**src/rtl/acumulador_pkg.sv**
```systemverilog
// Shared definitions for the adder-result accumulator: FSM encoding and input width.
package acumulador_pkg;

    typedef logic [1:0] estado_t;

    localparam estado_t ST_IDLE = 2'd0;
    localparam estado_t ST_ACUM = 2'd1;
    localparam estado_t ST_DONE = 2'd2;

    localparam int SUM_WIDTH = 5;

endpackage

```
**src/rtl/contador_sumas.sv**
```systemverilog
// Counts adder results accepted in the current burst; flags the enable that reaches N_SUMAS.
module contador_sumas #(
    parameter int N_SUMAS   = 4,
    parameter int CNT_WIDTH = $clog2(N_SUMAS + 1)
) (
    input  logic                 clk,
    input  logic                 rst_n,
    input  logic                 clr,
    input  logic                 en,
    output logic [CNT_WIDTH-1:0] count,
    output logic                 terminal
);

    localparam logic [CNT_WIDTH-1:0] ULTIMO = CNT_WIDTH'(N_SUMAS - 1);

    // High on the enable cycle whose increment lands count on N_SUMAS.
    assign terminal = en && (count == ULTIMO);

    always_ff @(posedge clk or negedge rst_n) begin
        if (!rst_n) begin
            count <= '0;
        end else if (clr) begin
            count <= '0;
        end else if (en) begin
            count <= count + CNT_WIDTH'(1);
        end
    end

endmodule

```
**src/rtl/acumulador_sumador.sv**
```systemverilog
// Accumulates a burst of N_SUMAS 5-bit adder results and hands the total out on a valid/ready port.
module acumulador_sumador
    import acumulador_pkg::*;
#(
    parameter  int N_SUMAS   = 4,
    parameter  int ACC_WIDTH = 8,
    localparam int CNT_WIDTH = $clog2(N_SUMAS + 1)
) (
    input  logic                 clk,
    input  logic                 rst_n,
    input  logic                 start,
    input  logic [4:0]           sum,
    input  logic                 sum_valid,
    output logic                 sum_ready,
    output logic [ACC_WIDTH-1:0] acc_out,
    output logic                 acc_valid,
    input  logic                 acc_ready,
    output logic                 overflow,
    output logic [CNT_WIDTH-1:0] count
);

    // Unsigned add with the carry out of ACC_WIDTH kept in the top bit.
    function automatic logic [ACC_WIDTH:0] suma_con_acarreo(
        input logic [ACC_WIDTH-1:0] a,
        input logic [SUM_WIDTH-1:0] s
    );
        return {1'b0, a} + (ACC_WIDTH + 1)'(s);
    endfunction

    estado_t             state_q;
    estado_t             state_d;
    logic                clr;
    logic                transfer;
    logic                terminal;
    logic [ACC_WIDTH:0]  suma;

    assign clr      = (state_q == ST_IDLE) && start;
    assign transfer = sum_valid && sum_ready;
    assign suma     = suma_con_acarreo(acc_out, sum);

    contador_sumas #(
        .N_SUMAS   (N_SUMAS),
        .CNT_WIDTH (CNT_WIDTH)
    ) u_contador (
        .clk      (clk),
        .rst_n    (rst_n),
        .clr      (clr),
        .en       (transfer),
        .count    (count),
        .terminal (terminal)
    );

    always_ff @(posedge clk or negedge rst_n) begin
        if (!rst_n) begin
            state_q <= ST_IDLE;
        end else begin
            state_q <= state_d;
        end
    end

    always_comb begin
        state_d = state_q;
        case (state_q)
            ST_IDLE: if (start)     state_d = ST_ACUM;
            ST_ACUM: if (terminal)  state_d = ST_DONE;
            ST_DONE: if (acc_ready) state_d = ST_IDLE;
            default:                state_d = ST_IDLE;
        endcase
    end

    // Handshake outputs depend on state only, so sum_ready never waits on sum_valid.
    always_comb begin
        sum_ready = 1'b0;
        acc_valid = 1'b0;
        case (state_q)
            ST_ACUM: sum_ready = 1'b1;
            ST_DONE: acc_valid = 1'b1;
            default: ;
        endcase
    end

    // sum is only looked at on transfer cycles; the total and flag hold otherwise.
    always_ff @(posedge clk or negedge rst_n) begin
        if (!rst_n) begin
            acc_out  <= '0;
            overflow <= 1'b0;
        end else if (clr) begin
            acc_out  <= '0;
            overflow <= 1'b0;
        end else if (transfer) begin
            acc_out  <= suma[ACC_WIDTH-1:0];
            overflow <= overflow | suma[ACC_WIDTH];
        end
    end

endmodule

```
**config.mk**
```make
export PLATFORM = ihp-sg13g2
export DESIGN_NAME = acumulador_sumador
export DESIGN_NICKNAME = d
export VERILOG_FILES = /design/src/rtl/acumulador_pkg.sv /design/src/rtl/contador_sumas.sv /design/src/rtl/acumulador_sumador.sv
export SDC_FILE = /design/constraint.sdc
export NUM_CORES = 1
export LEC_CHECK = 0
export BUFFER_PORTS_ARGS = -buffer_cell sg13g2_buf_4
export CAP_MARGIN = 20
export CORE_AREA = 18 18 81 84
export DETAILED_ROUTE_END_ITERATION = 12
export DIE_AREA = 0 0 99 102
export PLACE_DENSITY_LB_ADDON = 0.1
export SYNTH_ARGS = -nofsm -noshare
export SYNTH_HDL_FRONTEND = slang
export SYNTH_SLANG_ARGS = --single-unit
export TNS_END_PERCENT = 20
```
**constraint.sdc**
```tcl
create_clock -name clk -period 1.03 [get_ports clk]
set_input_delay 0.0515 -clock clk [delete_from_list [all_inputs] [get_ports clk]]
set_output_delay 0.0515 -clock clk [all_outputs]
set_load 0.01 [all_outputs]
```
After elaboration in Yosys (flattened, before gate mapping):

Cells that the tools add are included.

* add/subtract/negate cells: 2
* multipliers: 0
* divide/modulo/power cells: 0
* $lt $le $gt $ge: 0
* equality and inequality tests: 6
* shift operators: 0
* muxes and demuxes: 12
* bitwise operators: 1
* reductions and logical operators: 6

Operators by type and width (count)
* $mux W8: 2
* $add A8 B5 Y9: 1
* $mux W2: 3
* $mux W3: 2
* $ne A2 B2 Y1 const B: 3
* $pmux W2 S3: 1
* $mux W1: 4
* $add A3 B1 Y3 const B: 1
* $eq A3 B2 Y1 const B: 1
* $logic_and A1 B1 Y1: 3
* $reduce_and A3 Y1: 1
* $eq A2 B1 Y1 const B: 1
* $eq A2 B2 Y1 const B: 1
* $logic_not A2 Y1: 1
* $reduce_bool A2 Y1: 1
* $or A1 B1 Y1: 1

* register bits after elaboration: 14
* latch bits: 0
* memory bits (writable): 0
* memory bits (read-only): 0
* bits of input ports: 10
* output and inout bits: 14
* word-level logic and storage cells: 31
* memories kept: 0

Depth between registers and ports, before layout:

Gate-level depths: netlist (run 1).

* word-level depth: 6
* gate-level depth with buffers: 7
* mapped depth without buffers: 6

By module:

From an unflattened synthesis (run 1), not the netlist that was laid out.

* cell total of the unflattened synthesis: 94
* area, all modules: 1467.8 sq um

By module, submodules not included
* acumulador_sumador: times used 1, cells each 82, area each 1231.9 sq um, sequential area each 538.9 sq um
* contador_sumas: times used 1, cells each 12, area each 235.9 sq um, sequential area each 147.0 sq um

Least setup slack after synthesis (run 1):

No wires, ideal clock.

* path type: reg2reg
* start point: register acc_out[0]
* end point: register acc_out[4]
* setup time: 0.117 ns
* arrival: 0.945 ns
* required time: 0.913 ns
* path slack: -0.032 ns
* stages on the path, launching flop included: 7
* path buffers: 0
* period minus slack after synthesis: 1.062 ns
* cells stage by stage: dfrbpq_1 > nand3_1 > and2_1 > a221oi_1 > xnor2_1 > a21o_1 > a21o_1

* cells in the longest elaborated chain, start to end: 3

RTL lines
* start: declaration: line acumulador_sumador.sv:15 `output logic [ACC_WIDTH-1:0] acc_out,`
* start signal: assignment: line acumulador_sumador.sv:91 `acc_out <= suma[ACC_WIDTH-1:0];`
* $add A8 B5 Y9: line acumulador_sumador.sv:27 `return {1'b0, a} + (ACC_WIDTH + 1)'(s);`
* $mux W8: line acumulador_sumador.sv:90 `end else if (transfer) begin`
* $mux W8: line acumulador_sumador.sv:87 `end else if (clr) begin`

Every way passes these cells. The select of a mux whose other input is x is not followed.
A chain may end at the register's enable or synchronous reset.

Worst setup path after layout (run 1):

Ends and elaborated chain as after synthesis.

==> results.toml, run 1 <==
[final_layout]
post-route-util_pct = 50.09
drive_gt1_share_pct = 25.69
n_antenna_cell = 0
area_delta_synth_final_pct = 31.47
final_nets = 155

[floorplan]
fp.dieH_um = 102
tap_cells = 0
rows = 17
die_x_um = 99
core_area_sq_um = 4010
start_util_pct = 38.10
die-area_sq_um = 10100
ioPinCount = 24

[run_status]
outcome = "finished clean"

[pwr]
internal_power_mw = 1.576
p_clk_share_pct = 8.2
switching_share_pct = 30.45
pwr-share-comb_pct = 42.2
p_leak_nw = 135.6
pwr-share-seq_pct = 49.6
vdd_drop_max_uv = 7681
cellPowerDensity_nw_per_um2 = 1128
switchingPower_mw = 0.6901
finalPower_mw = 2.266

[global_route]
grt_use_total_pct = 4.506
grt_overflow_total = 0
grt_first_pass_wirelength_um = 5205
grt_pass1_vias = 900
grt_max_degree = 9
antenna_found_initial = 0

[setup_path]
start_kind = "flop"
cp-end-kind = "flop"
cp_max_fo = 5
criticalPathCategory = "reg -> reg"
r2r_start = "acc_out[0]"
cp-startpoint = "acc_out[0]"
cp.required_ns = 1.11
cp.arrival_ns = 1.10

[synthesis]
synth_warnings = 1
ys_types = 22
netlist.area_leader.share_pct = 44.90
synth_nets = 112
syn_area_sq_um = 1528
ys_ff_latch = 14
avgSynthCellArea_sq_um = 14.98
yosysSeqAreaShare_pct = 44.90
yosys-top-cells-area = "dfrbpq_1 45%, nor2_1 7.1%, xnor2_1 6.7%"
syn_inst = 102
synth_top_area_cell = "dfrbpq_1"

[cts]
cts_tree = "done"
numCtsBuffers = 3
clkSlewWorstSetupHoldPaths_ns = 0.09
cts_sinks = 14
clk_path_buf_depth = 2
clock_latency_ns = 0.18
cts_htree_levels = 1
cts-root-buf = "buf_2"
hold_buffers = 0

[worst_hold_path]
hold_start = "start"
hold_class = "in -> reg"

[timing]
setup_viol = 0
final_period_minus_worst_setup_slack_ns = 1.026
drv_fanout = 0
slew_viol_final = 0
skew_ns = 0.009232
holdWs_ns = 0.04713
finalHoldViolations = 0
rsz0062_at_grt = "true"
fmax_ghz = 0.9746
fin_crit_sh_pct = 99.61
worstMarginPinSlew_ns = 0.2147
slew_headroom_pct = 91.44

[placement]
gp_congestion = 0.4747
dp_hpwl_um = 2466
port_buffers = 23

[drt]
drt-pass1-iter-count = 4
viasPerCell = 5.611
wire_per_inst_um = 21.04
vias = 808
ant_nets = 0
drt_wl_total_um = 3030
drtIter0Drc = 39
drt_drc_violations_left = 0

[job]
maxCapViolCount = 0
cell type report:
cell class	count	area, sq um
fillers	245	2001
multi-input cells	78	774.7
flip-flops and latches	14	693.1
repair buffers	41	468.1
inverters	7	38.10
clock buffers	4	34.47
stage by stage:
step | instances | area (sq um) | setup slack [ns] | setup TNS (ns)
after detailed placement | 138 | 1945 | 0.0005977 | 0
after global routing | 144 | 2009 | -0.08841 | -0.4543
after floorplan | 102 | 1530 | 0.0004985 | 0
after CTS | 144 | 2007 | 0.001072 | 0
after global placement | 138 | 1945 | 0.01409 | 0
final | 144 | 2009 | 0.003983 | 0
worst max-delay path, stage by stage (launching register included):
cell      delay, ns
dfrbpq_2       0.22
nand3_1        0.10
and2_1         0.09
a221oi_1       0.15
xnor2_1        0.13
a21o_1         0.13
a21o_1         0.10
routing by layer:
| layer | wire length (um) | vias up | global-route usage (%) |
|---|---|---|---|
| Metal2 | 1685 | 367 | 11.19 |
| Metal5 | 0 | - | 0 |
| Metal1 | - | 437 | - |
| Metal3 | 1336 | 4 | 7.209 |
| Metal4 | 8 | 0 | 0 |
registers in the layout, indices dropped and copies added (netlist names):
name / count
state_q: 2
acc_out: 8
overflow: 1
u_contador.count: 3
synth_stat cells (all sizes together):
library cell  number
nand2b             2
nor2b              2
dfrbpq            14
buf                3
nand3b             1
a221oi             2
xnor2              7
inv                7
xor2               3
o21ai              9
a21oi              8
and2               4
nand2             12
nor4               1
a21o               3
nor2              15
nand3              3
a22oi              3
nor3               3
cell families after synthesis:
| logic type | after synthesis | synth area share [%] |
|---|---|---|
| AOI/OAI and AO/OA | 25 | 16.62 |
| buffers and inverters | 10 | 4.870 |
| DFF | 14 | 44.90 |
| and+or+nand+nor | 43 | 24.11 |
| xor gates and xnor gates | 10 | 9.502 |
cells in the final DEF, fill, tap and decap left out, types with 5 or more instances in the layout:
cell,instances
nor2_1,15
dfrbpq_1,10
o21ai_1,9
buf_1,17
buf_4,23
nand2_1,12
buf_2,5
inv_1,7
a21oi_1,7
xnor2_1,7
path summary, 6_finish.rpt:
path / cells past startpoint / endpoint / slack, ns
setup / recovery: 6 / acc_out[4] / 0.004
hold / removal: 3 / state_q[0] / 0.05
setup reg to reg: 6 / acc_out[4] / 0.004
hold reg to reg: 2 / overflow / 0.30
max in group asynchronous: 2 / acc_out[1] / 0.67
min in group asynchronous: 1 / u_contador.count[1] / 0.08
power by group through the flow:
stage	registers (mW)	logic [mW]	clock network (mW)
2_1_floorplan	1.17	0.470	0
3_3_place_gp	1.13	0.933	0
3_5_place_dp	1.13	0.941	0
4_1_cts	1.12	0.972	0.189
5_1_grt	1.14	1.08	0.208
6_report	1.12	0.957	0.185
what timing repair did:
action / 4_1_cts / 5_1_grt
setup endpoints to repair: 3 / 9
setup buffers: 2 / 0
resized for setup: 5 / 1
pin swaps: 3 / 6
Note: power is estimated with default switching activity, not from simulation.
==> run 2, diff against run 1 <==
--- a/config.mk
+++ b/config.mk
@@ -13,5 +13,6 @@
 export PLACE_DENSITY_LB_ADDON = 0.1
 export SYNTH_ARGS = -nofsm -noshare
 export SYNTH_HDL_FRONTEND = slang
+export SYNTH_HIERARCHICAL = 1
 export SYNTH_SLANG_ARGS = --single-unit
 export TNS_END_PERCENT = 20
==> run 2 against run 1 <==
  * The run now ends with setup timing unresolved
  * Die area unchanged
  * Sequential share of layout area increased by 0.44 points
  * Setup slack got worse by 0.023 ns
  * Clock-buffer cell count decreased by 1
  * Maximum frequency decreased by 2.2%
  * Synthesized area decreased by 3.9%
  * Flip-flop and latch count unchanged
  * Worst hold slack improved by 0.019 ns
  * Largest cell class unchanged
  * Largest power group unchanged
==> results.toml, run 2 <==
[placement]
place_ws_ns = -0.02030
gp_congestion = 0.4739
dp_hpwl_um = 2409
port_buffers = 23

[drt]
ant_nets = 0
drt_drc_violations_left = 0
drtIter0Drc = 55
wl_metal4_um = 55
drt_wl_total_um = 2955
wl_metal2_um = 1567
drt-pass1-iter-count = 4
metal3_length_um = 1331
viasPerCell = 5.486
wire_per_inst_um = 21.11
vias = 768

[cts]
clk_path_buf_depth = 2
cts_sinks = 14
clkSlewWorstSetupHoldPaths_ns = 0.08
cts_htree_levels = 1
numCtsBuffers = 3
hold_buffers = 0
clock_latency_ns = 0.18
cts_tree = "done"
cts-root-buf = "buf_2"

[floorplan]
ioPinCount = 24
core_area_sq_um = 4010
fp.dieH_um = 102
die-area_sq_um = 10100
start_util_pct = 36.61
rows = 17
tap_cells = 0
die_x_um = 99

[synthesis]
synth_flop_cell = "dfrbpq_1"
netlist.area_leader.share_pct = 46.73
synth.most_common_cell = "dfrbpq_1"
synth_top_area_cell = "dfrbpq_1"
yosys-top-cells-area = "dfrbpq_1 47%, nor2_1 6.4%, xnor2_1 5.9%"
yosysSeqAreaShare_pct = 46.73
ys_ff_latch = 14
ys_types = 24
synth_warnings = 4
synth_nets = 104
avgSynthCellArea_sq_um = 15.62
syn_inst = 94
yosys-top-cells-count = "14 x dfrbpq_1, 13 x nor2_1, 9 x nand2_1"
syn_area_sq_um = 1468

[pwr]
pwr-share-seq_pct = 50.8
switchingPower_mw = 0.6665
cellPowerDensity_nw_per_um2 = 1143
internal_power_mw = 1.607
switching_share_pct = 29.31
finalPower_mw = 2.274
p_leak_nw = 135.2
p_clk_share_pct = 7.3
vdd_drop_max_uv = 11010
pwr-share-comb_pct = 41.9

[final_layout]
layout_commonest_cell = "buf_4"
reg_top3 = "acc_out (8), u_contador/count (3), state_q (2)"
mostFrequentLayoutCells = "23 x buf_4, 18 x buf_1, 13 x nor2_1"
multi_input_area_sq_um = 731.2
top_register = "acc_out"
final_nets = 152
n_fill_cell = 258
area_delta_synth_final_pct = 35.48
n_antenna_cell = 0
largest_reg_flops = 8
drive_gt1_share_pct = 27.86
ff_latch_area_sq_um = 694.9

[setup_path]
crit_family = "compound AO/OA/AOI/OAI gates"
crit_path_max_incr_delay_ns = 0.22
cp.required_ns = 1.10
cp.arrival_ns = 1.12
start_kind = "flop"
cp-end-kind = "flop"
criticalPathCategory = "reg -> reg"
slowest_stage = "dfrbpq_2"
cp_cell_sequence = "nand3_1 > a21o_1 > o21ai_1 > xor2_1 > o21ai_1 > a21o_1"
cp_max_fo = 5
critPathBufInv = 0

[timing]
setup_ws_ns = -0.01948
drv_fanout = 0
setup_viol = 2
slew_headroom_pct = 92.03
fmax_ghz = 0.9529
final_period_minus_worst_setup_slack_ns = 1.049
finalHoldViolations = 0
fin_crit_sh_pct = 101.9
skew_ns = 0.003934
rsz0062_at_grt = "true"
slew_viol_final = 0
worstMarginPinSlew_ns = 0.1998

[global_route]
grt_pass1_vias = 793
grt_overflow_total = 0
grt_max_degree = 9
grt_first_pass_wirelength_um = 4708
antenna_found_initial = 0
grt_use_total_pct = 4.193

[run_status]
violations = "setup timing"
outcome = "finished with violations"

[job]
maxCapViolCount = 0

[worst_hold_path]
hold_class = "in -> reg"
run 2: cell types whose count changed after synthesis, sizes merged, moves of 2 or more:
cell	previous run	this run
a21oi	8	5
nand2	12	9
nand2b	2	4
buf	3	1
nand3	3	5
nor2	15	13
o21ai	9	7
run 2: repair_timing:
item | in CTS | in global routing
endpoints found under the setup margin | 6 | 12
pin swaps | 3 | 13
resized for setup | 3 | 5
setup buffers | 0 | 6
run 2: stage by stage:
stage               util [%]  hold slack [ns]  setup TNS (ns)  std cells  instance area, sq um
finish                 49.59          0.06638        -0.02244        140                  1989
global route           49.59          0.05461         -0.4140        140                  1989
CTS                    48.37          0.06335       -0.002447        135                  1940
detailed placement     47.56           0.2578        -0.03627        132                  1907
global placement       47.56           0.2590       -0.002673        132                  1907
floorplan                  -           0.1485               0         94                  1468
run 2: power by group through the flow:
stage,registers (mW),clock network [mW],logic (mW)
floorplan,1.19,0,0.435
global placement,1.15,0,0.923
detailed placement,1.15,0,0.927
CTS,1.14,0.173,0.931
global route,1.18,0.191,1.06
finish,1.15,0.166,0.953
run 2: cell type report:
class                           instances  area share, %
Timing Repair Buffer                   44          24.73
Multi-Input combinational cell         72          36.77
Sequential cell                        14          34.95
Inverter                                7          2.190
Clock buffer                            3          1.369
run 2: per-layer routing:
metal	vias up	part of all wire (%)	GRT usage [%]
Metal4	0	1.9	0
Metal2	338	53	10.16
Metal1	418	-	-
Metal5	-	0	0
Metal3	12	45	6.912
run 2: kinds of logic after synthesis:
group                     Yosys count  synth area share (%)
buffers and inverters               8                 3.708
AOI/OAI and AO/OA                  17                 11.61
muxes                               1                 1.236
xor gates and xnor gates           10                 9.889
and+or+nand+nor                    44                 26.82
DFF                                14                 46.73
run 2: final timing paths:
kind | start | endpoint | slack, ns | depth (start not counted)
worst max-delay path | acc_out[0] | acc_out[3] | -0.02 | 6
worst min-delay path | acc_ready | state_q[1] | 0.07 | 3
worst max register to register | acc_out[0] | acc_out[3] | -0.02 | 6
worst min register to register | overflow | overflow | 0.31 | 2
max in group asynchronous | rst_n | u_contador/count[2] | 0.67 | 2
min in group asynchronous | rst_n | overflow | 0.09 | 1
run 2: worst min-delay path, delay by kind of cell:
kind | cells | cell delay (ns)
buf+inv | 1 | 0.06
simple gates | 2 | 0.10
==> run 3, diff against run 2 <==
--- a/config.mk
+++ b/config.mk
@@ -5,12 +5,13 @@
 export SDC_FILE = /design/constraint.sdc
 export NUM_CORES = 1
 export LEC_CHECK = 0
+export ABC_AREA = 1
 export BUFFER_PORTS_ARGS = -buffer_cell sg13g2_buf_4
 export CAP_MARGIN = 20
 export CORE_AREA = 18 18 81 84
 export DETAILED_ROUTE_END_ITERATION = 12
 export DIE_AREA = 0 0 99 102
-export PLACE_DENSITY_LB_ADDON = 0.1
+export PLACE_DENSITY = 0.72
 export SYNTH_ARGS = -nofsm -noshare
 export SYNTH_HDL_FRONTEND = slang
 export SYNTH_HIERARCHICAL = 1
==> run 3 against run 2 <==
  * The flow still finishes with violations (setup timing)
  * Sequential power about the same
  * Worst hold slack worse by 0.0012 ns
  * Clock power up 6%
  * Core utilization fell by 2.2 points
  * Global-route usage decreased by 0.21 points
  * Total power rose by 2.0%
  * Non-clock buffer count is 3 lower
  * Clock-buffer cell count up 1
  * Synthesized cell count fell by 2.1%
  * Critical path type unchanged
==> results.toml, run 3 <==
[final_layout]
n_antenna_cell = 0
drive_gt1_share_pct = 35.04
reg_top3 = "acc_out (8), u_contador/count (3), state_q (2)"
largest_reg_flops = 8
layout_commonest_cell = "buf_4"
top_register = "acc_out"
post-route-util_pct = 47.42
ff_latch_area_sq_um = 689.5
multi_input_area_sq_um = 629.6
final_nets = 148
mostFrequentLayoutCells = "23 x buf_4, 18 x buf_1, 13 x inv_1"
post-route-cell-area_sq_um = 1901
area_delta_synth_final_pct = 38.62
n_fill_cell = 249

[job]
maxCapViolCount = 0

[timing]
setup_viol = 4
slew_headroom_pct = 91.14
setup_ws_ns = -0.05285
fmax_ghz = 0.9235
drv_fanout = 0
fin_crit_sh_pct = 105.1
worstMarginPinSlew_ns = 0.2221
skew_ns = 0.003725
final_period_minus_worst_setup_slack_ns = 1.083
rsz0062_at_grt = "true"
slew_viol_final = 0
holdWs_ns = 0.06521
finalHoldViolations = 0

[floorplan]
rows = 17
fp.dieH_um = 102
ioPinCount = 24
die_x_um = 99
start_util_pct = 34.21
core_area_sq_um = 4010
tap_cells = 0
die-area_sq_um = 10100

[setup_path]
critPathBufInv = 0
r2r_start = "acc_out[1]"
start_kind = "flop"
cp-end-kind = "flop"
slowest_stage = "dfrbpq_2"
cp.depth = 11
crit_family = "simple AND/OR/NAND/NOR gates"
r2r_end = "acc_out[7]"
cp_cell_sequence = "nor2_2 > o21ai_1 > nand2_1 > nand2_2 > nand2_2 > nand2_2 > nand2_2 > nand2_2 > nand4_1 > nand2_1 > nor2b_2"
crit_path_max_incr_delay_ns = 0.22
r2r_cells = 11
cp.required_ns = 1.10
reg2reg_setup_slack_ns = -0.05
crit_top_cell = "nand2_2"
criticalPathCategory = "reg -> reg"
cp.arrival_ns = 1.15
cp_max_fo = 4
cp-startpoint = "acc_out[1]"
setup.worst_path.end = "acc_out[7]"

[drt]
wl_metal4_um = 53
vias = 720
wl_metal2_um = 1529
drt-pass1-iter-count = 4
drt_wl_total_um = 2755
drtIter0Drc = 43
drt_drc_violations_left = 0
viasPerCell = 5.255
metal3_length_um = 1172
ant_nets = 0
wire_per_inst_um = 20.11

[global_route]
antenna_found_initial = 0
grt_max_degree = 9
grt_overflow_total = 0
grt_first_pass_wirelength_um = 4478
grt_use_total_pct = 3.984
grt_pass1_vias = 740

[cts]
cts-root-buf = "buf_2"
clkSlewWorstSetupHoldPaths_ns = 0.08
cts_sinks = 14
cts_htree_levels = 1
clk_path_buf_depth = 2
clock_latency_ns = 0.17
cts_tree = "done"
numCtsBuffers = 3

[synthesis]
synth.most_common_cell = "dfrbpq_1"
yosysSeqAreaShare_pct = 50.00
netlist.area_leader.share_pct = 50.00
syn_area_sq_um = 1372
yosys-top-cells-count = "14 x dfrbpq_1, 13 x inv_1, 12 x nand2_1"
synth_warnings = 4
yosys-top-cells-area = "dfrbpq_1 50%, o21ai_1 7.3%, nand2_1 6.3%"
synth_flop_cell = "dfrbpq_1"
ys_types = 19
synth_top_area_cell = "dfrbpq_1"
ys_ff_latch = 14
avgSynthCellArea_sq_um = 14.91
synth_nets = 102
syn_inst = 92

[placement]
port_buffers = 23
gp_congestion = 0.5791
place_area_sq_um = 1782
dp_hpwl_um = 2222

[run_status]
outcome = "finished with violations"
violations = "setup timing"

[worst_hold_path]
hold_class = "in -> reg"

[pwr]
vdd_drop_max_uv = 16020
pwr-share-comb_pct = 42.8
p_clk_share_pct = 7.6
cellPowerDensity_nw_per_um2 = 1220
internal_power_mw = 1.604
p_leak_nw = 142.0
switchingPower_mw = 0.7155
pwr-share-seq_pct = 49.6
switching_share_pct = 30.85
[run 3: cell types whose count changed after synthesis, sizes merged, moves of 2 or more]
cell    delta
nor2b      +2
nand2     +10
a21oi      +3
nand2b     -2
nor2       -5
nand3      -2
and2       -3
xnor2      -6
o21ai      +4
a22oi      -2
inv        +7
[run 3: cell families (layout without fill, tap and decap cells)]
kind of cell	Yosys count	in the layout	synth area share (%)
and+or+nand+nor	41	41	26.98
AOI/OAI and AO/OA	20	20	13.89
DFF	14	14	50.00
buffers and inverters	14	59	5.952
xor gates and xnor gates	3	3	3.175
[run 3: area by class of cell]
cell class,count,share of cell area [%]
timing repair buffer,41,24.52
sequential,14,36.26
inverter,14,4.294
clock buffer,4,1.813
multi-input combinational,64,33.11
[run 3: worst min-delay path by stage]
stage,startpoint,to,slack (ns),depth (start not counted)
2_1_floorplan,rst_n,acc_out[2],0.15,0
3_3_place_gp,rst_n,u_contador/count[2],0.26,1
3_5_place_dp,sum[0],acc_out[0],0.25,3
4_1_cts,sum[0],acc_out[0],0.07,3
5_1_grt,sum[0],acc_out[0],0.05,3
6_report,sum[0],acc_out[0],0.07,3
[run 3: through the flow]
step	total power [mW]	worst slack, ns	setup TNS, ns	cells
final	2.320	-0.05285	-0.1342	137
after global routing	2.471	-0.1437	-0.6196	137
after CTS	2.295	-0.008687	-0.008687	137
after detailed placement	2.072	0.002005	0	125
after global placement	2.034	0.04934	0	125
after floorplan	1.624	0.002611	0	92
[run 3: tightest hold or removal path, cell delays in order]
cell     delay [ns]
buf_4          0.06
a21oi_1        0.07
nor2_1         0.03
[run 3: routing by layer]
layer | vias to the layer above | global-route usage [%] | part of all wire [%]
Metal1 | 395 | - | -
Metal2 | 308 | 10.01 | 55
Metal3 | 17 | 6.280 | 43
Metal5 | - | 0 | 0
Metal4 | 0 | 0 | 1.9
[run 3: power groups by stage]
stage / Sequential, mW / Combinational [mW] / Clock, mW
floorplan: 1.18 / 0.441 / 0
global placement: 1.16 / 0.874 / 0
detailed placement: 1.17 / 0.900 / 0
CTS: 1.15 / 0.966 / 0.182
global route: 1.17 / 1.10 / 0.198
finish: 1.15 / 0.994 / 0.176
[run 3: timing repair]
| action | 4_1_cts | 5_1_grt |
|---|---|---|
| pin swaps | 3 | 2 |
| setup buffers | 8 | 0 |
| hold buffers | 0 | 0 |
| setup endpoints to repair | 2 | 9 |
| cloned | 0 | 0 |
| gates resized for setup | 0 | 6 |
